[config.mk]
export PLATFORM = asap7
export DESIGN_NAME = epmp_mem_resp_flat
export DESIGN_NICKNAME = d
export VERILOG_FILES = /design/src/rtl/epmp_mem_pkg.sv /design/src/rtl/epmp_mem_resp_if.sv /design/src/rtl/epmp_mem_array.sv /design/src/rtl/epmp_mem_resp.sv /design/src/flat_wrapper.sv
export SDC_FILE = /design/constraint.sdc
export NUM_CORES = 2
export LEC_CHECK = 0
export BUFFER_PORTS_ARGS = -buffer_cell BUFx2_ASAP7_75t_R
export CORE_MARGIN = 1
export CORE_UTILIZATION = 45
export CORNER = BC
export CTS_CLUSTER_DIAMETER = 10
export DETAILED_ROUTE_END_ITERATION = 12
export GPL_ROUTABILITY_DRIVEN = 0
export PLACE_DENSITY = 0.62
export SYNTH_ARGS = -nofsm -noshare
export SYNTH_HDL_FRONTEND = slang
export SYNTH_SLANG_ARGS = --single-unit
[constraint.sdc]
# times in ps, capacitances in fF
create_clock -name clk -period 855 [get_ports clk]
set_input_delay 85.5 -clock clk [delete_from_list [all_inputs] [get_ports clk]]
set_output_delay 85.5 -clock clk [all_outputs]
set_load 1 [all_outputs]
[src/rtl/epmp_mem_pkg.sv]
// epmp_mem_pkg -- shared definitions for the epmp_mem_resp memory responder.
//   state_t : responder FSM encoding (IDLE/WAIT/ACK/HOLD)
//   op_t    : access kind captured from the Read/Write strobes
//   CNT_W   : width of the wait-cycle counter (WAIT_CYCLES range 0..15)
package epmp_mem_pkg;

   localparam int unsigned CNT_W = 4;

   typedef enum logic [1:0] {
      ST_IDLE = 2'd0,
      ST_WAIT = 2'd1,
      ST_ACK  = 2'd2,
      ST_HOLD = 2'd3
   } state_t;

   typedef enum logic [1:0] {
      OP_READ  = 2'd0,
      OP_WRITE = 2'd1,
      OP_BOTH  = 2'd2
   } op_t;

endpackage

[src/rtl/epmp_mem_resp_if.sv]
// epmp_mem_resp_if -- initiator <-> memory responder bus.
//   master : drives Addr, Data_In, Read, Write; receives Data_Out,
//            Data_Out_En, Ready, Busy, Err
//   slave  : the responder side (mirror of master)
interface epmp_mem_resp_if;

   logic [7:0] Addr;
   logic [7:0] Data_In;
   logic       Read;
   logic       Write;
   logic [7:0] Data_Out;
   logic       Data_Out_En;
   logic       Ready;
   logic       Busy;
   logic       Err;

   modport master (
      output Addr, Data_In, Read, Write,
      input  Data_Out, Data_Out_En, Ready, Busy, Err
   );

   modport slave (
      input  Addr, Data_In, Read, Write,
      output Data_Out, Data_Out_En, Ready, Busy, Err
   );

endinterface

[src/rtl/epmp_mem_array.sv]
// epmp_mem_array -- 256x8 storage, no reset.
//   clk     : write clock (rising edge)
//   we_i    : write enable
//   waddr_i : write address
//   wdata_i : write data
//   raddr_i : read address (combinational read)
//   rdata_o : read data
module epmp_mem_array (
   input  logic       clk,
   input  logic       we_i,
   input  logic [7:0] waddr_i,
   input  logic [7:0] wdata_i,
   input  logic [7:0] raddr_i,
   output logic [7:0] rdata_o
);

   logic [7:0] mem_q [256];

   always_ff @(posedge clk) begin
      if (we_i) mem_q[waddr_i] <= wdata_i;
   end

   assign rdata_o = mem_q[raddr_i];

endmodule

[src/rtl/epmp_mem_resp.sv]
// epmp_mem_resp -- wait-state memory responder in front of a 256x8 array.
//   clk   : system clock, rising edge
//   Reset : synchronous, active-high; array contents are kept
//   bus   : epmp_mem_resp_if.slave (Addr, Data_In, Read, Write in;
//           Data_Out, Data_Out_En, Ready, Busy, Err out)
// Parameters: WAIT_CYCLES (0..15) wait cycles before Ready;
//             WP_LIMIT highest write-protected address.
// Build option: define EPMP_MEM_WP_EN to make writes to Addr<=WP_LIMIT
// fail with Err instead of updating the array.
module epmp_mem_resp
   import epmp_mem_pkg::*;
#(
   parameter int unsigned WAIT_CYCLES = 2,
   parameter logic [7:0]  WP_LIMIT    = 8'h0F
) (
   input  logic              clk,
   input  logic              Reset,
   epmp_mem_resp_if.slave    bus
);

`ifdef EPMP_MEM_WP_EN
   localparam bit WP_EN = 1'b1;
`else
   localparam bit WP_EN = 1'b0;
`endif

   state_t             state_q;
   logic [CNT_W-1:0]   cnt_q;
   op_t                op_q;
   logic               fault_q;
   logic [7:0]         addr_q;
   logic [7:0]         wdata_q;
   logic               ready_q;
   logic               err_q;
   logic               busy_q;
   logic               doe_q;
   logic [7:0]         dout_q;

   op_t                cap_op;
   logic               cap_fault;
   op_t                acc_op;
   logic               acc_fault;
   logic [7:0]         rd_addr;
   logic [7:0]         rd_data;
   logic               we;

   // ACK can be entered straight from IDLE (WAIT_CYCLES=0), so the access
   // attributes and read address come from the live bus in IDLE and from
   // the captured registers otherwise.
   always_comb begin
      cap_op = OP_READ;
      if (bus.Read && bus.Write) cap_op = OP_BOTH;
      else if (bus.Write)        cap_op = OP_WRITE;
      cap_fault = (cap_op == OP_BOTH) ||
                  ((cap_op == OP_WRITE) && WP_EN && (bus.Addr <= WP_LIMIT));
      if (state_q == ST_IDLE) begin
         acc_op    = cap_op;
         acc_fault = cap_fault;
         rd_addr   = bus.Addr;
      end else begin
         acc_op    = op_q;
         acc_fault = fault_q;
         rd_addr   = addr_q;
      end
      // Write lands on the edge leaving ACK; a reset on that edge drops it.
      we = (state_q == ST_ACK) && (op_q == OP_WRITE) && !fault_q && !Reset;
   end

   epmp_mem_array u_array (
      .clk     (clk),
      .we_i    (we),
      .waddr_i (addr_q),
      .wdata_i (wdata_q),
      .raddr_i (rd_addr),
      .rdata_o (rd_data)
   );

   always_ff @(posedge clk) begin
      if (Reset) begin
         state_q <= ST_IDLE;
         cnt_q   <= '0;
         op_q    <= OP_READ;
         fault_q <= 1'b0;
         addr_q  <= '0;
         wdata_q <= '0;
         ready_q <= 1'b0;
         err_q   <= 1'b0;
         busy_q  <= 1'b0;
         doe_q   <= 1'b0;
         dout_q  <= '0;
      end else begin
         ready_q <= 1'b0;
         err_q   <= 1'b0;
         doe_q   <= 1'b0;
         dout_q  <= '0;
         case (state_q)
            ST_IDLE: begin
               busy_q <= 1'b0;
               if (bus.Read || bus.Write) begin
                  op_q    <= cap_op;
                  fault_q <= cap_fault;
                  addr_q  <= bus.Addr;
                  wdata_q <= bus.Data_In;
                  busy_q  <= 1'b1;
                  if (WAIT_CYCLES == 0) begin
                     state_q <= ST_ACK;
                     cnt_q   <= '0;
                     ready_q <= 1'b1;
                     err_q   <= acc_fault;
                     doe_q   <= (acc_op == OP_READ);
                     dout_q  <= (acc_op == OP_READ) ? rd_data : '0;
                  end else begin
                     state_q <= ST_WAIT;
                     cnt_q   <= CNT_W'(WAIT_CYCLES);
                  end
               end
            end
            ST_WAIT: begin
               busy_q <= 1'b1;
               cnt_q  <= cnt_q - 1'b1;
               // Counter hits zero on this edge: enter ACK now.
               if (cnt_q == CNT_W'(1)) begin
                  state_q <= ST_ACK;
                  ready_q <= 1'b1;
                  err_q   <= acc_fault;
                  doe_q   <= (acc_op == OP_READ);
                  dout_q  <= (acc_op == OP_READ) ? rd_data : '0;
               end
            end
            ST_ACK: begin
               busy_q  <= 1'b1;
               state_q <= ST_HOLD;
            end
            ST_HOLD: begin
               if (!bus.Read && !bus.Write) begin
                  state_q <= ST_IDLE;
                  busy_q  <= 1'b0;
               end else begin
                  busy_q  <= 1'b1;
               end
            end
            default: begin
               state_q <= ST_IDLE;
               busy_q  <= 1'b0;
            end
         endcase
      end
   end

   assign bus.Ready       = ready_q;
   assign bus.Err         = err_q;
   assign bus.Busy        = busy_q;
   assign bus.Data_Out    = dout_q;
   assign bus.Data_Out_En = doe_q;

endmodule

[src/flat_wrapper.sv]
// flat-port wrapper written by rule: the top's interface ports become plain ports
module epmp_mem_resp_flat import epmp_mem_pkg::*;
#(
   parameter int unsigned WAIT_CYCLES = 2,
   parameter logic [7:0]  WP_LIMIT    = 8'h0F
)
  (clk, Reset, bus_Addr, bus_Data_In, bus_Read, bus_Write, bus_Data_Out, bus_Data_Out_En, bus_Ready, bus_Busy, bus_Err);
  epmp_mem_resp_if bus_i ();
  input  logic clk;
  input  logic Reset;
  input wire logic [$bits(bus_i.Addr)-1:0] bus_Addr;
  input wire logic [$bits(bus_i.Data_In)-1:0] bus_Data_In;
  input wire logic [$bits(bus_i.Read)-1:0] bus_Read;
  input wire logic [$bits(bus_i.Write)-1:0] bus_Write;
  output wire logic [$bits(bus_i.Data_Out)-1:0] bus_Data_Out;
  output wire logic [$bits(bus_i.Data_Out_En)-1:0] bus_Data_Out_En;
  output wire logic [$bits(bus_i.Ready)-1:0] bus_Ready;
  output wire logic [$bits(bus_i.Busy)-1:0] bus_Busy;
  output wire logic [$bits(bus_i.Err)-1:0] bus_Err;
  assign bus_i.Addr = bus_Addr;
  assign bus_i.Data_In = bus_Data_In;
  assign bus_i.Read = bus_Read;
  assign bus_i.Write = bus_Write;
  assign bus_Data_Out = bus_i.Data_Out;
  assign bus_Data_Out_En = bus_i.Data_Out_En;
  assign bus_Ready = bus_i.Ready;
  assign bus_Busy = bus_i.Busy;
  assign bus_Err = bus_i.Err;
  epmp_mem_resp #(.WAIT_CYCLES(WAIT_CYCLES), .WP_LIMIT(WP_LIMIT)) u_core (.clk(clk), .Reset(Reset), .bus(bus_i));
endmodule
==> reports/results.tsv <==
stage	metric	value	unit
floorplanning	die area	0.00354	sq mm
power	Pint	6.36	mW
global_routing	first-pass GRT wire length	62600	um
flow_run	Max-cap violations	0	
outcome	status	complete, but fails checks	
floorplanning	total core area	0.00329	sq mm
sta	Final Cycle Share	0.791	
yosys	sequential share of the synthesized area	0.408	
sta	Fin Clk Skew	13.8	ps
setup_path	Max FO, Critical Path	107	
sta	Peak Freq	1480	MHz
floorplanning	I/O pin cnt	32	
global_routing	M3 usage in global routing	0.299	
yosys	Avg Inst Size Synth	0.134	sq um
sta	Slew HR	-0.0583	
global_routing	grt ovf	0	
floorplanning	Rows	212	
setup_path	endpoint class of the critical path	register	
layout	# diodes	0	
place	PortBufs	31	
power	clock network power share	0.427	
power	Psw	2.45	mW
drt	WL/cell	4.10	um
clocking	CTS Root Cell	BUFx16f	
drt	DRT Pass-1 Iters	5	
yosys	commonest cells in the netlist	DFFHQNx1 (2084), AOI21x1 (1964), AND3x1 (1309)	
hold_path	HP Class	input pin to register	
global_routing	vias in the first global route	92686	
layout	synth-to-layout area growth	1.48	%
layout	design area	0.00151	sq mm
layout	final std cells w/o fill	10950	
sta	Final TNS setup	0	ps
drt	final wirelength	44900	um
power	VDD IR max	4230	uV
global_routing	global routing's busiest layer	M2	
yosys	Syn Inst Count	11144	
setup_path	CP Data Required Time	948	ps
outcome	failing checks	max-slew violations	
global_routing	Total GRT Usage	0.145	
global_routing	M4 Usage GRT	0.0409	
floorplanning	Die Ht	59.5	um
floorplanning	die width	59.5	um
clocking	CTS resizes	0	
layout	nets@finish	10233	
power	Gate power share	0.152	
drt	DRC	0	
yosys	YS warnings	1	
sta	Period minus WS final	677	ps
sta	endpoints failing hold	0	
place	dpl cells	10703	
global_routing	largest net degree at the start of global routing	145	
clocking	CTS tree	done	
yosys	area leader, netlist	DFFHQNx1	
clocking	Worst-Skew Late Latency	108	ps
setup_path	Worst setup SP type	register	
sta	Worst-Margin Slew	339	ps
clocking	# clock sinks	2084	
yosys	top-area cell type share of the netlist area	0.408	
yosys	prevailing post-synth register cell	DFFHQNx1	
clocking	post-CTS setup buffers	0	
clocking	CTS Buf Count	122	
place	Post-DP Area	0.00144	sq mm
clocking	H-Tree Depth	3	
drt	Initial DRC Count	2453	
setup_path	worst setup path category	register to register	
setup_path	CP arrival	770	ps
power	sequential power share	0.421	
sta	Max Slew Vio Count	55	
yosys	count leader, synth	DFFHQNx1	
drt	Routed Antenna Nets	0	
drt	detailed-route via count	109892	
clocking	Clock transition at path regs	16	ps
yosys	syn nets	11164	
yosys	asr flop ratio synth	0	
place	hpwl dp	27200	um
power	Leakage	1090	nW
layout	Util after Layout	0.460	
yosys	#FFs+latches synth	2084	
sta	RSZ-0062 raised after global routing	no	
clocking	CTS max path bufs	4	
drt	Vias per Instance	10.0	
global_routing	grt M2 use	0.339	
power	Power Dens Cells	5830	mW/mm^2
clocking	hold_buf cts	20	
yosys	largest cells by area after synthesis	DFFHQNx1 (41%), AOI21x1 (15%), OA21x2 (8.1%)	
layout	layout cell share with drive strength beyond 1	0.255	
yosys	distinct cell type count after synthesis	42	
yosys	Synth Cell Area	0.00149	sq mm
power	Switching Share	0.278	
floorplanning	Starting Density	0.453	
sta	# setup viols final	0	
## routing by layer
metal	routed length, um	vias up
M1	-	37439
M2	16000	63375
M3	22000	8353
M4	5600	713
M5	1210	12
M6	43	0
M7	0	-
## cell families after synthesis
| logic type | Yosys count | synth area share |
|---|---|---|
| buffers and inverters | 1573 | 0.0724 |
| AND/OR/NAND/NOR | 3164 | 0.188 |
| flip-flops | 2084 | 0.408 |
| AO/OA/AOI/OAI | 4323 | 0.331 |
## area by class of cell
type | count | area (sq um)
inverter | 261 | 11.4
clock buffer | 166 | 62.9
fill | 15291 | 1780
sequential | 2084 | 608
clock inverter | 57 | 8.89
tap | 638 | 18.6
multi-input combinational | 7487 | 776
timing repair buffer | 257 | 25.8
## flip-flops by register name (all words and copies together) (netlist names)
name / count
u_core.u_array.mem_q: 2048
u_core.addr_q: 8
u_core.bus.Data_Out: 8
u_core.wdata_q: 8
u_core.cnt_q: 4
u_core.op_q: 2
u_core.state_q: 2
u_core.bus.Busy: 1
u_core.bus.Data_Out_En: 1
u_core.bus.Err: 1
u_core.bus.Ready: 1
## critical path, stage by stage (launching register included)
cell and delay (ps):
DFFHQNx1 80, NAND2x2 64, NAND2x2 42, NAND2x2 67
BUFx24 43, BUFx24 25, AOI211x1 48, OR4x1 36
OA21x2 18, AND4x1 29, OR4x1 34, AO22x1 20
## worst paths after layout
| kind | slack (ps) | startpoint | end | depth (start not counted) |
|---|---|---|---|---|
| max | 178 | u_core.state_q[1] | u_core.bus.Data_Out[3] | 11 |
| min | 17 | bus_Write | u_core.op_q[0] | 4 |
| max reg2reg | 178 | u_core.state_q[1] | u_core.bus.Data_Out[3] | 11 |
| min reg2reg | 35 | u_core.u_array.mem_q[173][6] | u_core.u_array.mem_q[173][6] | 1 |
## through the flow
stage	power (mW)	setup slack [ps]	hold slack (ps)
after CTS	8.77	283	0.683
after detailed placement	5.14	287	35.4
after global placement	5.14	294	35.1
after floorplan	4.86	502	34.3
after global routing	8.92	212	9.29
final	8.81	178	17.3
## cell usage in the layout (no fill, tap or decap), types with 7 or more instances in the layout
cell type  synthesis  routed
INVx1            260     259
BUFx16f            0      12
AOI21x1         1964    1964
AO31x2            10      10
AO221x1           27      25
DFFHQNx3           0       8
BUFx6f             0      46
OR4x1            143     142
OR3x1            242     242
BUFx4f             4       9
NAND2x1          826     800
AND4x1            52      51
BUFx2           1270      59
BUFx3             33     155
NOR2x1            15      15
AO32x1            92      92
OAI22x1          124     124
AO33x2            80      80
AND2x4             1       7
AOI211x1          97      97
INVx3              0      21
BUFx24             0     128
OAI21x1          120     120
NAND2x2            2      28
AO21x1           347     347
OA33x2            18      18
AND2x2           489     482
OA211x2          220     220
OA222x2           12      12
OA21x2          1187    1187
BUFx12             0      14
AO22x1             8       7
OR2x2             68      68
INVx5              0      15
AND3x1          1309    1303
DFFHQNx1        2084    2076
NOR3x1             8       8
## power by group through the flow
stage / sequential (mW) / clock, mW / combinational (mW)
6_report: 3.71 / 3.76 / 1.34
3_5_place_dp: 3.85 / 0 / 1.30
2_1_floorplan: 3.81 / 0 / 1.05
4_1_cts: 3.72 / 3.76 / 1.30
3_3_place_gp: 3.85 / 0 / 1.30
5_1_grt: 3.71 / 3.86 / 1.36
Note: power is estimated with default switching activity, not from simulation.
